The PDK used here is IHP SG13G2 with a modified .lib file: the timing, capacitance and power values were changed, while the .lef, .gds and wire RC files are unchanged. All results below are for the modified .lib, and differ from what the original PDK gives.

===== src/rtl/z80_uart_fifo.sv =====
// z80_uart_fifo
//   I/O-mapped 8N1 UART for the Z80 bus with TX and RX FIFOs, a runtime baud
//   divisor (16x oversampling), internal loopback and a maskable interrupt.
//
// Ports
//   clk       system clock
//   reset_n   asynchronous active-low reset
//   cs        chip select from the I/O window decode
//   rs[1:0]   register select: 0 DATA, 1 STATUS/CTRL, 2 DIV_LO, 3 DIV_HI
//   rd, wr    read / write strobe levels (acted on at their rising edge only)
//   data_in   CPU write data
//   data_out  read data, combinational from rs
//   irq_n     registered active-low interrupt request
//   txd       serial output, idle high
//   rxd       asynchronous serial input
module z80_uart_fifo #(
  parameter int unsigned c_fifo_log2   = 4,
  parameter logic [15:0] c_div_reset   = 16'd162,
  parameter int unsigned c_sync_stages = 2
) (
  input  logic       clk,
  input  logic       reset_n,
  input  logic       cs,
  input  logic [1:0] rs,
  input  logic       rd,
  input  logic       wr,
  input  logic [7:0] data_in,
  output logic [7:0] data_out,
  output logic       irq_n,
  output logic       txd,
  input  logic       rxd
);

  localparam int unsigned depth = 2 ** c_fifo_log2;
  localparam int unsigned aw    = c_fifo_log2;
  localparam int unsigned pw    = c_fifo_log2 + 1;
  localparam logic [pw-1:0] ptr_one    = pw'(1);
  localparam logic [pw-1:0] half_level = pw'(depth / 2);

  localparam logic [1:0] s_idle  = 2'd0;
  localparam logic [1:0] s_start = 2'd1;
  localparam logic [1:0] s_data  = 2'd2;
  localparam logic [1:0] s_stop  = 2'd3;

  // Bus strobe edge detection: a strobe held for many clocks acts once.
  logic rd_q, wr_q;
  logic rd_lvl, wr_lvl, rd_act, wr_act;
  logic data_wr, ctrl_wr, divlo_wr, divhi_wr, data_rd, stat_rd, flush;

  assign rd_lvl = cs & rd;
  assign wr_lvl = cs & wr;
  assign wr_act = wr_lvl & ~wr_q;
  // A read rising together with a write is ignored; the write wins.
  assign rd_act = rd_lvl & ~rd_q & ~wr_act;

  assign data_wr  = wr_act & (rs == 2'd0);
  assign ctrl_wr  = wr_act & (rs == 2'd1);
  assign divlo_wr = wr_act & (rs == 2'd2);
  assign divhi_wr = wr_act & (rs == 2'd3);
  assign data_rd  = rd_act & (rs == 2'd0);
  assign stat_rd  = rd_act & (rs == 2'd1);
  assign flush    = ctrl_wr & data_in[7];

  always_ff @(posedge clk or negedge reset_n) begin
    if (!reset_n) begin
      rd_q <= 1'b0;
      wr_q <= 1'b0;
    end else begin
      rd_q <= rd_lvl;
      wr_q <= wr_lvl;
    end
  end

  // Control and divisor registers; flush is a one-clock pulse, not stored.
  logic        rx_ie, txe_ie, loopback;
  logic [15:0] div;

  always_ff @(posedge clk or negedge reset_n) begin
    if (!reset_n) begin
      rx_ie    <= 1'b0;
      txe_ie   <= 1'b0;
      loopback <= 1'b0;
      div      <= c_div_reset;
    end else begin
      if (ctrl_wr) begin
        rx_ie    <= data_in[0];
        txe_ie   <= data_in[1];
        loopback <= data_in[2];
      end
      if (divlo_wr) div[7:0]  <= data_in;
      if (divhi_wr) div[15:8] <= data_in;
    end
  end

  // Oversampling tick: a new divisor only takes effect at the next reload.
  logic [15:0] baud_cnt;
  logic        tick;

  assign tick = (baud_cnt == 16'd0);

  always_ff @(posedge clk or negedge reset_n) begin
    if (!reset_n)  baud_cnt <= c_div_reset;
    else if (tick) baud_cnt <= div;
    else           baud_cnt <= baud_cnt - 16'd1;
  end

  // TX FIFO
  logic [7:0]    tx_mem [depth];
  logic [pw-1:0] tx_wptr, tx_rptr;
  logic          tx_empty, tx_full, tx_push, tx_pop;
  logic [7:0]    tx_head;

  assign tx_empty = (tx_wptr == tx_rptr);
  assign tx_full  = (tx_wptr[aw] != tx_rptr[aw]) && (tx_wptr[aw-1:0] == tx_rptr[aw-1:0]);
  assign tx_push  = data_wr & ~tx_full;
  assign tx_head  = tx_mem[tx_rptr[aw-1:0]];

  always_ff @(posedge clk) begin
    if (tx_push) tx_mem[tx_wptr[aw-1:0]] <= data_in;
  end

  always_ff @(posedge clk or negedge reset_n) begin
    if (!reset_n) begin
      tx_wptr <= '0;
      tx_rptr <= '0;
    end else if (flush) begin
      tx_wptr <= '0;
      tx_rptr <= '0;
    end else begin
      if (tx_push) tx_wptr <= tx_wptr + ptr_one;
      if (tx_pop)  tx_rptr <= tx_rptr + ptr_one;
    end
  end

  // TX FSM. The next byte is popped straight from STOP so frames run back to back.
  logic [1:0] tx_state;
  logic [3:0] tx_tcnt;
  logic [2:0] tx_bcnt;
  logic [7:0] tx_shift;
  logic       tx_bit_done, tx_line, tx_idle;

  assign tx_bit_done = tick & (tx_tcnt == 4'd15);
  assign tx_pop = ~flush & ~tx_empty &
                  ((tx_state == s_idle) | ((tx_state == s_stop) & tx_bit_done));
  assign tx_idle = tx_empty & (tx_state == s_idle);

  always_ff @(posedge clk or negedge reset_n) begin
    if (!reset_n) begin
      tx_state <= s_idle;
      tx_tcnt  <= 4'd0;
      tx_bcnt  <= 3'd0;
      tx_shift <= 8'd0;
    end else if (flush) begin
      tx_state <= s_idle;
      tx_tcnt  <= 4'd0;
      tx_bcnt  <= 3'd0;
    end else begin
      case (tx_state)
        s_idle: begin
          if (tx_pop) begin
            tx_shift <= tx_head;
            tx_tcnt  <= 4'd0;
            tx_state <= s_start;
          end
        end
        s_start: begin
          if (tick) tx_tcnt <= tx_tcnt + 4'd1;
          if (tx_bit_done) begin
            tx_bcnt  <= 3'd0;
            tx_state <= s_data;
          end
        end
        s_data: begin
          if (tick) tx_tcnt <= tx_tcnt + 4'd1;
          if (tx_bit_done) begin
            tx_shift <= {1'b0, tx_shift[7:1]};
            tx_bcnt  <= tx_bcnt + 3'd1;
            if (tx_bcnt == 3'd7) tx_state <= s_stop;
          end
        end
        default: begin
          if (tick) tx_tcnt <= tx_tcnt + 4'd1;
          if (tx_bit_done) begin
            if (tx_pop) begin
              tx_shift <= tx_head;
              tx_state <= s_start;
            end else begin
              tx_state <= s_idle;
            end
          end
        end
      endcase
    end
  end

  // Line level is decoded from reset-cleared state, so reset forces it high at once.
  assign tx_line = (tx_state == s_start) ? 1'b0 :
                   (tx_state == s_data)  ? tx_shift[0] : 1'b1;
  assign txd     = loopback ? 1'b1 : tx_line;

  // RX input synchroniser; loopback feeds the internal TX line instead of the pin.
  logic [c_sync_stages-1:0] sync_q;
  logic rx_src, rx_s, rx_prev;

  assign rx_src = loopback ? tx_line : rxd;
  assign rx_s   = sync_q[c_sync_stages-1];

  always_ff @(posedge clk or negedge reset_n) begin
    if (!reset_n) begin
      sync_q  <= '1;
      rx_prev <= 1'b1;
    end else begin
      sync_q  <= {sync_q[c_sync_stages-2:0], rx_src};
      rx_prev <= rx_s;
    end
  end

  // RX FIFO
  logic [7:0]    rx_mem [depth];
  logic [pw-1:0] rx_wptr, rx_rptr, rx_level;
  logic          rx_empty, rx_full, rx_push, rx_pop, rx_stop_done;
  logic [7:0]    rx_shift;

  assign rx_empty = (rx_wptr == rx_rptr);
  assign rx_full  = (rx_wptr[aw] != rx_rptr[aw]) && (rx_wptr[aw-1:0] == rx_rptr[aw-1:0]);
  assign rx_level = rx_wptr - rx_rptr;
  assign rx_push  = rx_stop_done & ~rx_full;
  assign rx_pop   = data_rd & ~rx_empty;

  always_ff @(posedge clk) begin
    if (rx_push) rx_mem[rx_wptr[aw-1:0]] <= rx_shift;
  end

  always_ff @(posedge clk or negedge reset_n) begin
    if (!reset_n) begin
      rx_wptr <= '0;
      rx_rptr <= '0;
    end else if (flush) begin
      rx_wptr <= '0;
      rx_rptr <= '0;
    end else begin
      if (rx_push) rx_wptr <= rx_wptr + ptr_one;
      if (rx_pop)  rx_rptr <= rx_rptr + ptr_one;
    end
  end

  // RX FSM. START checks the line again at its 8th tick to reject glitches;
  // later samples land 16 ticks apart, i.e. mid-bit.
  logic [1:0] rx_state;
  logic [3:0] rx_tcnt;
  logic [2:0] rx_bcnt;

  assign rx_stop_done = (rx_state == s_stop) & tick & (rx_tcnt == 4'd15);

  always_ff @(posedge clk or negedge reset_n) begin
    if (!reset_n) begin
      rx_state <= s_idle;
      rx_tcnt  <= 4'd0;
      rx_bcnt  <= 3'd0;
      rx_shift <= 8'd0;
    end else begin
      case (rx_state)
        s_idle: begin
          if (rx_prev & ~rx_s) begin
            rx_tcnt  <= 4'd0;
            rx_state <= s_start;
          end
        end
        s_start: begin
          if (tick) begin
            if (rx_tcnt == 4'd7) begin
              rx_tcnt <= 4'd0;
              rx_bcnt <= 3'd0;
              rx_state <= rx_s ? s_idle : s_data;
            end else begin
              rx_tcnt <= rx_tcnt + 4'd1;
            end
          end
        end
        s_data: begin
          if (tick) begin
            rx_tcnt <= rx_tcnt + 4'd1;
            if (rx_tcnt == 4'd15) begin
              rx_shift <= {rx_s, rx_shift[7:1]};
              rx_bcnt  <= rx_bcnt + 3'd1;
              if (rx_bcnt == 3'd7) rx_state <= s_stop;
            end
          end
        end
        default: begin
          if (tick) begin
            rx_tcnt <= rx_tcnt + 4'd1;
            if (rx_tcnt == 4'd15) rx_state <= s_idle;
          end
        end
      endcase
    end
  end

  // Sticky error flags: a new error in the same clock as the clearing read wins.
  logic fe, oe, fe_set, oe_set;

  assign fe_set = rx_stop_done & ~rx_s;
  assign oe_set = rx_stop_done & rx_full;

  always_ff @(posedge clk or negedge reset_n) begin
    if (!reset_n) begin
      fe <= 1'b0;
      oe <= 1'b0;
    end else begin
      if (fe_set)       fe <= 1'b1;
      else if (stat_rd) fe <= 1'b0;
      if (oe_set)       oe <= 1'b1;
      else if (stat_rd) oe <= 1'b0;
    end
  end

  // Interrupt
  logic irq_cond;

  assign irq_cond = (rx_ie & ~rx_empty) | (txe_ie & tx_empty);

  always_ff @(posedge clk or negedge reset_n) begin
    if (!reset_n) irq_n <= 1'b1;
    else          irq_n <= ~irq_cond;
  end

  // Read mux
  logic [7:0] status;

  assign status = {irq_cond, 1'b0, (rx_level >= half_level), oe, fe,
                   tx_idle, ~tx_full, ~rx_empty};

  always_comb begin
    data_out = 8'h00;
    case (rs)
      2'd0:    data_out = rx_empty ? 8'h00 : rx_mem[rx_rptr[aw-1:0]];
      2'd1:    data_out = status;
      2'd2:    data_out = div[7:0];
      default: data_out = div[15:8];
    endcase
  end

endmodule


===== config.mk =====
export PLATFORM = ihp-sg13g2
export DESIGN_NAME = z80_uart_fifo
export DESIGN_NICKNAME = d
export VERILOG_FILES = /design/src/rtl/z80_uart_fifo.sv
export SDC_FILE = /design/constraint.sdc
export NUM_CORES = 1
export LEC_CHECK = 0
export ABC_AREA = 1
export CORE_ASPECT_RATIO = 1.4
export CORE_UTILIZATION = 60
export DETAILED_ROUTE_END_ITERATION = 8
export DONT_BUFFER_PORTS = 1
export GPL_ROUTABILITY_DRIVEN = 0
export GPL_TIMING_DRIVEN = 0
export LIB_FILES = /design/modified/sg13g2_stdcell_typ_1p20V_25C.lib
export PLACE_DENSITY_LB_ADDON = 0.05
export SLEW_MARGIN = 20
export SYNTH_ARGS = -nofsm -noshare
export SYNTH_HDL_FRONTEND = slang
export SYNTH_SLANG_ARGS = --single-unit

===== constraint.sdc =====
create_clock -name clk -period 4.5 [get_ports clk]
set_clock_uncertainty 0.15 [all_clocks]
set_input_delay 0.9 -clock clk [delete_from_list [all_inputs] [get_ports clk]]
set_output_delay 0.9 -clock clk [all_outputs]
set_load 0.03 [all_outputs]

===== ihp-sg13g2_excerpts/config.mk =====
# From ihp-sg13g2/config.mk (excerpt)
# The design's config.mk overrides what is set with ?=.
export DONT_USE_CELLS += \
sg13g2_lgcp_1 \
sg13g2_sighold \
sg13g2_slgcp_1 \
sg13g2_dfrbp_2
export IO_PLACER_V ?= Metal2
export IO_PLACER_H ?= Metal3
export CORE_MARGIN ?= 17.5
export PLACE_DENSITY ?= 0.65
export MIN_ROUTING_LAYER    ?= Metal2
export MAX_ROUTING_LAYER    ?= Metal5

===== ihp-sg13g2_excerpts/tech.lef =====
# From ihp-sg13g2/lef/sg13g2_tech.lef (excerpt)
LAYER Metal1
  TYPE ROUTING ;
  DIRECTION HORIZONTAL ;
  PITCH 0.42 ;
  WIDTH 0.16 ;
END Metal1
LAYER Metal2
  TYPE ROUTING ;
  DIRECTION VERTICAL ;
  PITCH 0.48 ;
  WIDTH 0.20 ;
END Metal2
LAYER Metal3
  TYPE ROUTING ;
  DIRECTION HORIZONTAL ;
  PITCH 0.42 ;
  WIDTH 0.20 ;
END Metal3
LAYER Metal4
  TYPE ROUTING ;
  DIRECTION VERTICAL ;
  PITCH 0.48 ;
  WIDTH 0.20 ;
END Metal4
LAYER Metal5
  TYPE ROUTING ;
  DIRECTION HORIZONTAL ;
  PITCH 0.42 ;
  WIDTH 0.20 ;
END Metal5
# From ihp-sg13g2/lef/sg13g2_stdcell.lef (excerpt)
SITE CoreSite
  CLASS CORE ;
  SIZE 0.48 BY 3.78 ;
END CoreSite

===== ihp-sg13g2_excerpts/setRC.tcl =====
# From ihp-sg13g2/setRC.tcl (excerpt)
# Resistance in kohm and capacitance in pF, per um of wire. Final timing uses extracted values instead.
set_layer_rc -layer Metal2 -resistance 2.53519E-03 -capacitance 1.69121E-04
set_layer_rc -layer Metal3 -resistance 1.54329E-03 -capacitance 1.82832E-04
set_layer_rc -layer Metal4 -resistance 6.31424E-04 -capacitance 1.66454E-04
set_layer_rc -layer Metal5 -resistance 6.84051E-04 -capacitance 8.57431E-05
set_wire_rc -signal -resistance 2.07259E-03 -capacitance 1.73072E-04
set_wire_rc -clock -resistance 2.48603E-03 -capacitance 1.44812E-04

===== ihp-sg13g2_excerpts/modified/cells.lib =====
/* Modified .lib (not the original IHP SG13G2 values) */
/* An excerpt, not the whole library; the values are the modified ones that the flow read. It holds,
   for a selection of cell families, the type with the most total area after synthesis. It also
   covers part of the worst setup path after synthesis. Delay tables are given for some arcs of that
   path, cut to the rows and columns near its slews and loads. Further tables are examples, with
   their first few index points only. Other cells, attributes and tables are omitted. */
/* /design/modified/sg13g2_stdcell_typ_1p20V_25C.lib (modified) */
library (sg13g2_stdcell_typ_1p20V_25C) {
  delay_model : table_lookup;
  capacitive_load_unit (1,pf);
  leakage_power_unit : "1pW";
  time_unit : "1ns";
  voltage_unit : "1V";
  nom_voltage : 1.2;
  power_lut_template (POWER_7x7ds1) {
    variable_1 : input_transition_time;
    variable_2 : total_output_net_capacitance;
  }
  lu_table_template (TIMING_DELAY_7x7ds1) {
    variable_1 : input_net_transition;
    variable_2 : total_output_net_capacitance;
  }
  power_lut_template (passive_POWER_7x1ds1) {
    variable_1 : input_transition_time;
  }
  cell (sg13g2_a21oi_1) {
    area : 9.072;
    cell_leakage_power : 72.1205;
    pin (Y) {
      direction : "output";
      function : "!((A1*A2)+B1)";
      timing () {
        related_pin : "A1";
        timing_sense : negative_unate;
        timing_type : combinational;
        cell_rise (TIMING_DELAY_7x7ds1) {
          index_1 ("0.0186, 0.0966, 0.174");
          index_2 ("0.001, 0.0234, 0.039");
          values ( \
            "0.0295534, 0.112583, 0.169304", \
            "0.0457681, 0.133032, 0.19002", \
            "0.0546441, 0.150225, 0.207938" \
          );
        }
      }
      internal_power () {
        related_pin : "B1";
        rise_power (POWER_7x7ds1) {
          index_1 ("0.0186, 0.0966");
          index_2 ("0.001, 0.0234, 0.039");
          values ( \
            "0.00317488, 0.00380834, 0.0037499", \
            "0.00309073, 0.00345601, 0.00352401" \
          );
        }
      }
    }
    pin (A1) {
      direction : "input";
      capacitance : 0.00271253;
    }
    pin (A2) {
      direction : "input";
      capacitance : 0.00274454;
    }
    pin (B1) {
      direction : "input";
      capacitance : 0.00259046;
    }
  }
  cell (sg13g2_and3_1) {
    area : 12.7008;
    cell_leakage_power : 86.5306;
    pin (X) {
      direction : "output";
      function : "(A*B*C)";
      timing () {
        related_pin : "A";
        timing_sense : positive_unate;
        timing_type : combinational;
        cell_rise (TIMING_DELAY_7x7ds1) {
          index_1 ("0.0186, 0.0966, 0.174");
          index_2 ("0.001, 0.0234, 0.039");
          values ( \
            "0.102486, 0.188679, 0.238797", \
            "0.138738, 0.225513, 0.275959", \
            "0.165128, 0.253652, 0.304123" \
          );
        }
      }
    }
    pin (A) {
      direction : "input";
      capacitance : 0.00218072;
    }
    pin (B) {
      direction : "input";
      capacitance : 0.00216239;
    }
    pin (C) {
      direction : "input";
      capacitance : 0.00216933;
    }
  }
  cell (sg13g2_buf_1) {
    area : 7.2576;
    cell_leakage_power : 52.9522;
    pin (X) {
      direction : "output";
      function : "A";
      timing () {
        related_pin : "A";
        timing_sense : positive_unate;
        timing_type : combinational;
        cell_fall (TIMING_DELAY_7x7ds1) {
          index_1 ("0.0186, 0.0966");
          index_2 ("0.0234, 0.039, 0.0648");
          values ( \
            "0.072287, 0.0956586, 0.134113", \
            "0.0952311, 0.118647, 0.157132" \
          );
        }
      }
    }
    pin (A) {
      direction : "input";
      capacitance : 0.002535;
    }
  }
  cell (sg13g2_dfrbpq_1) {
    area : 48.9888;
    cell_leakage_power : 255.258;
    pin (Q) {
      direction : "output";
      function : "IQ";
      timing () {
        related_pin : "CLK";
        timing_sense : non_unate;
        timing_type : rising_edge;
        cell_rise (TIMING_DELAY_7x7ds1) {
          index_1 ("0.0186, 0.0966");
          index_2 ("0.001, 0.0234");
          values ( \
            "0.167254, 0.237065", \
            "0.207455, 0.277881" \
          );
        }
      }
    }
    pin (CLK) {
      direction : "input";
      capacitance : 0.00216035;
      internal_power () {
        rise_power (passive_POWER_7x1ds1) {
          index_1 ("0.0186, 0.0966");
          values ( \
            "0.0138085, 0.0133256" \
          );
        }
      }
    }
    pin (D) {
      direction : "input";
      capacitance : 0.0011073;
    }
    pin (RESET_B) {
      direction : "input";
      capacitance : 0.00396759;
    }
    ff (IQ,IQN) {
      clear : "RESET_B'";
      clocked_on : "CLK";
      next_state : "D";
    }
  }
  cell (sg13g2_inv_1) {
    area : 5.4432;
    cell_leakage_power : 39.692;
    pin (Y) {
      direction : "output";
      function : "!(A)";
      timing () {
        related_pin : "A";
        timing_sense : negative_unate;
        timing_type : combinational;
        cell_rise (TIMING_DELAY_7x7ds1) {
          index_1 ("0.0186, 0.0966");
          index_2 ("0.001, 0.0234");
          values ( \
            "0.0220042, 0.0908397", \
            "0.0426217, 0.136296" \
          );
        }
      }
    }
    pin (A) {
      direction : "input";
      capacitance : 0.00226529;
    }
  }
  cell (sg13g2_mux2_1) {
    area : 18.144;
    cell_leakage_power : 179.827;
    pin (X) {
      direction : "output";
      function : "(!S*A0)+(S*A1)";
      timing () {
        related_pin : "A0";
        timing_sense : positive_unate;
        timing_type : combinational;
        cell_rise (TIMING_DELAY_7x7ds1) {
          index_1 ("0.0186, 0.0966, 0.174");
          index_2 ("0.001, 0.0234");
          values ( \
            "0.0598771, 0.1134", \
            "0.0867929, 0.140568", \
            "0.105109, 0.159561" \
          );
        }
      }
    }
    pin (A0) {
      direction : "input";
      capacitance : 0.00233566;
    }
    pin (A1) {
      direction : "input";
      capacitance : 0.00242307;
    }
    pin (S) {
      direction : "input";
      capacitance : 0.00424226;
    }
  }
  cell (sg13g2_nand2_1) {
    area : 7.2576;
    cell_leakage_power : 43.8726;
    pin (Y) {
      direction : "output";
      function : "!(A*B)";
      timing () {
        related_pin : "A";
        timing_sense : negative_unate;
        timing_type : combinational;
        cell_rise (TIMING_DELAY_7x7ds1) {
          index_1 ("0.0186, 0.0966");
          index_2 ("0.001, 0.0234, 0.039");
          values ( \
            "0.0184016, 0.0703568, 0.105378", \
            "0.0354015, 0.104906, 0.141176" \
          );
        }
      }
    }
    pin (A) {
      direction : "input";
      capacitance : 0.0032611;
    }
    pin (B) {
      direction : "input";
      capacitance : 0.00336528;
    }
  }
  cell (sg13g2_nand4_1) {
    area : 10.8864;
    pin (Y) {
      direction : "output";
      function : "!(A*B*C*D)";
      timing () {
        related_pin : "D";
        timing_sense : negative_unate;
        timing_type : combinational;
        cell_fall (TIMING_DELAY_7x7ds1) {
          index_1 ("0.0186, 0.0966");
          index_2 ("0.0234, 0.039, 0.0648");
          values ( \
            "0.211321, 0.310586, 0.474274", \
            "0.234888, 0.334445, 0.498796" \
          );
        }
      }
    }
    pin (A) {
      direction : "input";
      capacitance : 0.00324426;
    }
    pin (B) {
      direction : "input";
      capacitance : 0.00340168;
    }
    pin (C) {
      direction : "input";
      capacitance : 0.00342285;
    }
    pin (D) {
      direction : "input";
      capacitance : 0.00338925;
    }
  }
  cell (sg13g2_nor2_1) {
    area : 7.2576;
    cell_leakage_power : 36.4863;
    pin (Y) {
      direction : "output";
      function : "!(A+B)";
      timing () {
        related_pin : "B";
        timing_sense : negative_unate;
        timing_type : combinational;
        cell_fall (TIMING_DELAY_7x7ds1) {
          index_1 ("0.0186, 0.0966");
          index_2 ("0.001, 0.0234");
          values ( \
            "0.013602, 0.0457192", \
            "0.0267818, 0.0742642" \
          );
        }
      }
      internal_power () {
        related_pin : "B";
        rise_power (POWER_7x7ds1) {
          index_1 ("0.0186, 0.0966");
          index_2 ("0.001, 0.0234");
          values ( \
            "0.00244761, 0.00290542", \
            "0.00235621, 0.00262787" \
          );
        }
      }
    }
    pin (A) {
      direction : "input";
      capacitance : 0.00252376;
    }
    pin (B) {
      direction : "input";
      capacitance : 0.00242282;
    }
  }
  cell (sg13g2_o21ai_1) {
    area : 9.072;
    cell_leakage_power : 54.4552;
    pin (Y) {
      direction : "output";
      function : "!((A1+A2)*B1)";
      timing () {
        related_pin : "A1";
        timing_sense : negative_unate;
        timing_type : combinational;
        cell_rise (TIMING_DELAY_7x7ds1) {
          index_1 ("0.0186, 0.0966, 0.174");
          index_2 ("0.001, 0.0234, 0.039");
          values ( \
            "0.0401049, 0.134176, 0.19859", \
            "0.057209, 0.153619, 0.218203", \
            "0.0683304, 0.170259, 0.235079" \
          );
        }
      }
    }
    pin (A1) {
      direction : "input";
      capacitance : 0.00279839;
    }
    pin (A2) {
      direction : "input";
      capacitance : 0.0027727;
    }
    pin (B1) {
      direction : "input";
      capacitance : 0.00266399;
    }
  }
  cell (sg13g2_tiehi) {
    area : 7.2576;
    cell_leakage_power : 38.9043;
    pin (L_HI) {
      direction : "output";
      function : "1";
    }
  }
  cell (sg13g2_xnor2_1) {
    area : 14.5152;
    cell_leakage_power : 155.814;
    pin (Y) {
      direction : "output";
      function : "!(A^B)";
      timing () {
        related_pin : "A";
        timing_sense : non_unate;
        timing_type : combinational;
        cell_rise (TIMING_DELAY_7x7ds1) {
          index_1 ("0.0186, 0.0966");
          index_2 ("0.001, 0.0234");
          values ( \
            "0.0609236, 0.208785", \
            "0.0917703, 0.244813" \
          );
        }
      }
    }
    pin (A) {
      direction : "input";
      capacitance : 0.0047223;
    }
    pin (B) {
      direction : "input";
      capacitance : 0.00427418;
    }
  }
}

Results with the modified .lib:
* Use of the excerpt's cells after synthesis
Cells by type:
- dfrbpq_1 | number 353, area 17293.0 um^2
- a21oi_1 | number 337, area 3057.3 um^2
- nor2_1 | number 421, area 3055.4 um^2
- o21ai_1 | number 202, area 1832.5 um^2
- inv_1 | number 292, area 1589.4 um^2
- buf_1 | number 146, area 1059.6 um^2
- nand2_1 | number 118, area 856.4 um^2
- mux2_1 | number 24, area 435.5 um^2
- xnor2_1 | number 12, area 174.2 um^2
- nand4_1 | number 7, area 76.2 um^2
- and3_1 | number 2, area 25.4 um^2
- tiehi | number 1, area 7.3 um^2
- other types (21) | number 395, area 4025.1 um^2
- total | number 2310, area 33487.3 um^2

* Cell delays on the worst setup path before layout
No wires, ideal clock.
Launch: path type in2out, input arrival 0.9000 ns
Arc by arc:
- inv_1 | arc A to Y, transitions fall to rise, input slew 0.0000 ns, fanout 3, load 0.0085 pF, arc delay 0.0381 ns
- nor2_1 | arc B to Y, transitions rise to fall, input slew 0.0414 ns, fanout 1, load 0.0025 pF, arc delay 0.0199 ns
- buf_1 | arc A to X, transitions fall to fall, input slew 0.0125 ns, fanout 9, load 0.0264 pF, arc delay 0.0750 ns
- nand2_1 | arc A to Y, transitions fall to rise, input slew 0.0594 ns, fanout 1, load 0.0035 pF, arc delay 0.0342 ns
- nand4_1 | arc D to Y, transitions rise to fall, input slew 0.0267 ns, fanout 1, load 0.0300 pF, arc delay 0.2558 ns
At the end point: arrival 1.3229 ns, data required time 3.4500 ns, slack 2.1271 ns

Results with the modified .lib:
==> impl_summary.log <==
INFO  metric drt_drc_violations_left = 0
INFO  metric postCtsResizedCells = 0
INFO  metric mapped_cell_area = 0.0335 mm²
INFO  metric drv.max_cap_violation_count = 0
INFO  metric worstHoldPathType = flop to flop
INFO  metric synth-compound-area-share = 17.2%
INFO  metric cp.buffers_inverters = 4
INFO  metric timing_worst_slew_pin_value = 0.374 ns
INFO  metric power.static_leakage = 0.748 µW
INFO  metric clock_tree.htree_level_count = 3
INFO  metric holdBufCountCts = 0
INFO  metric synthMuxAreaShare = 1.30%
INFO  metric floorplan.die.width = 235 µm
INFO  metric slew-limit-headroom = 85.1%
INFO  metric critical_path.top_delay_family = buffers and inverters
INFO  metric die_area = 0.0738 mm²
INFO  metric globalRouteOverflowTotal = 0
INFO  metric wire_per_inst = 29.0 µm
INFO  metric drtAntennaViolNets = 0
INFO  metric ios = 26
INFO  metric port_buffers = 0
INFO  metric die_h = 315 µm
INFO  metric critical-path-slowest-cell = sg13g2_inv_1
INFO  metric cts_buffer_depth = 3
INFO  metric number_of_max_fanout_violations_in_the_final_report = 0
INFO  metric antenna_violations_before_repair = 0
INFO  metric initial_core_util = 60.9%
INFO  metric synth_largest_type_area_fraction = 51.6%
INFO  metric worst-path-max-fanout = 8
INFO  metric critPathCaptureType = output port
INFO  metric synth-xor-area-share = 0.737%
INFO  metric worst_skew_pair.late_latency = 0.22 ns
INFO  metric totalNegativeSetupSlack = 0 ns
INFO  metric grt_start_max_net_pins = 98
INFO  metric metal3RoutedLength = 27.2 mm
INFO  metric clk_transition_reported_paths = 0.02 ns
INFO  metric layout_min_cycle_time = 2.85 ns
INFO  metric synth_cells = 2310
INFO  metric cts_buffers = 54
INFO  metric power_density = 290 mW/mm²
INFO  metric syn_to_final_growth = 15.3%
INFO  metric detail_route.first_pass.iterations = 5
INFO  metric design.final.nets = 2756
INFO  metric required = 3.45 ns
INFO  metric clock_tree_root_buffer_cell = sg13g2_buf_8
INFO  metric path_class = flop to output port
INFO  metric placementRows = 73
INFO  metric grt_setup_unrepaired = false
INFO  metric achievable-frequency = 351 MHz
INFO  metric synth_seq_area_share = 51.6%
INFO  metric irDropWorstVdd = 14.3 mV
INFO  metric nWellTaps = 0
INFO  metric yosys_warn_count = 1
INFO  metric synth_area_per_cell = 14.5 µm²
INFO  metric cp_cell_sequence = inv_1 -> nor2_1 -> buf_1 -> buf_1 -> inv_1 -> o21ai_1 -> a221oi_1 -> o21ai_1 -> nand3_1 -> nand4_1
INFO  metric fillCellCount = 2688
INFO  metric detailedPlacementHpwl = 62.3 mm
INFO  metric cp_startpoint_kind = flop
INFO  metric number_of_distinct_library_cells_after_synthesis = 33
INFO  metric drive_gt1_share = 9.99%
INFO  metric utilization = 70.3%
INFO  metric crit_arrival = 1.80 ns
INFO  metric placeableCoreArea = 0.0550 mm²
INFO  metric finalSetupViolations = 0
INFO  metric slew_viol_final = 0
INFO  metric synth_area_leader = sg13g2_dfrbpq_1
INFO  metric reg2reg_slack = 2.43 ns
INFO  metric drt-initial-drc-count = 1624
INFO  metric postCtsSetupRepairBufs = 0
INFO  metric first_pass_grt_wire_length = 119 mm
INFO  metric grt_pass1_vias = 16100
INFO  metric vias_per_cell = 6.23
INFO  metric route.top_layer_used = Metal5
INFO  metric result_of_the_run = complete, no violations
INFO  metric cts_tree = done
INFO  metric wl_metal2 = 41.3 mm
INFO  metric synth.area.top_cells = sg13g2_dfrbpq_1 52%, sg13g2_a21oi_1 9.1%, sg13g2_nor2_1 9.1%, sg13g2_o21ai_1 5.5%, sg13g2_inv_1 4.7%
INFO  metric clkSinkCount = 353
INFO  metric metal4_wirelength = 11.1 mm
INFO  metric max_stage_delay = 0.24 ns
INFO  metric report.final.hold_viol_count = 0
INFO  metric post_synth_and_or_nand_nor_area_fraction = 17.2%
INFO  metric routed_wl = 79.7 mm
INFO  metric antenna-diode-count = 0
INFO  metric layout_worst_path_cycle_share = 63.3%
INFO  metric globalRouteTotalUtil = 14.2%
INFO  metric seq_cells_post_synth = 353
INFO  metric synth_comb_area_leader = simple AND/OR/NAND/NOR gates
INFO  metric dr_total_vias = 17100
## registers in the layout (all words and copies together), names as in the netlist, 5 cells and up
name,flops
tx_shift,8
rx_shift,8
rx_mem,128
div,16
tx_mem,128
rx_wptr,5
baud_cnt,16
rx_rptr,5
tx_wptr,5
tx_rptr,5
## final timing paths
| check | startpoint | cells after the start | endpoint |
|---|---|---|---|
| min in group asynchronous | reset_n | 0 | baud_cnt[9] |
| setup reg to reg | baud_cnt[1] | 20 | rx_mem[6][3] |
| hold / removal | sync_q[0] | 0 | sync_q[1] |
| setup / recovery | rx_rptr[1] | 10 | data_out[4] |
| max in group asynchronous | reset_n | 0 | rx_bcnt[2] |
| hold reg to reg | sync_q[0] | 0 | sync_q[1] |
## cell usage after synthesis, drive strengths merged
cell,number
nand4,7
xor2,5
nor3,62
and3,2
mux2,24
xnor2,12
o21ai,202
nand2,136
a22oi,29
dfrbpq,353
nor2b,14
nor2,459
a21oi,337
a221oi,36
inv,417
nand3b,5
and2,1
nand3,21
tiehi,1
a21o,2
buf,172
nor4,4
nand2b,9
## power by group
| group | internal (µW) | switching [µW] |
|---|---|---|
| combinational | 647 | 1080 |
| sequential | 5830 | 95.0 |
| clock | 2650 | 887 |
| total | 9130 | 2060 |
## layout by cell type, fill, tap and decap left out, types with 8 or more instances in the layout
cell type        Yosys  routed
sg13g2_a21oi_1     337     337
sg13g2_inv_2       124     124
sg13g2_nor3_1       57      57
sg13g2_nand2_1     118     118
sg13g2_inv_1       292     293
sg13g2_buf_8         8      18
sg13g2_buf_1       146     265
sg13g2_nor2b_1      14      14
sg13g2_buf_4        12      12
sg13g2_mux2_1       24      24
sg13g2_nor2_1      421     421
sg13g2_buf_16        0      48
sg13g2_a22oi_1      29      29
sg13g2_nand2_2      18      18
sg13g2_nand3_1      21      21
sg13g2_xnor2_1      12      12
sg13g2_o21ai_1     202     202
sg13g2_nand2b_1      8       8
sg13g2_a221oi_1     36      36
sg13g2_tiehi         1     256
sg13g2_nor2_2       38      38
sg13g2_dfrbpq_1    353     353
## per-stage QoR
step	area (µm²)	instances	hold WS, ns	worst slack, ns	total power (µW)
finish	38600	2743	0.0517	1.65	11200
floorplan	35300	2565	0.0456	2.13	6970
global route	38600	2743	0.0575	1.52	11400
detailed placement	36200	2684	0.0506	1.88	7620
global placement	35300	2565	0.0494	1.92	7440
CTS	38600	2743	0.0531	1.65	11200
## cell type report
type / instances / area (µm²) / area share [%]
Sequential cell: 353 / 17300 / 44.8
Multi-Input combinational cell: 1367 / 12200 / 31.6
Inverter: 417 / 2500 / 6.47
Clock buffer: 58 / 2410 / 6.25
Tie cell: 256 / 1860 / 4.81
Buffer: 172 / 1480 / 3.82
Timing Repair Buffer: 119 / 864 / 2.24
Clock inverter: 1 / 5.44 / 0.0141
## metal layers
| metal | up-vias | GRT usage, % |
|---|---|---|
| Metal3 | 992 | 17.2 |
| Metal4 | 12 | 4.01 |
| Metal2 | 7852 | 38.3 |
| Metal5 | - | 0 |
| Metal1 | 8233 | - |
## logic make-up (layout without fill, tap and decap cells)
group / Yosys count / in the layout
compound gates: 606 / 606
buf+inv: 589 / 767
xor+xnor: 17 / 17
mux: 24 / 24
flops: 353 / 353
other cells: 1 / 256
simple gates: 720 / 720
(Power assumes the default switching activity.)
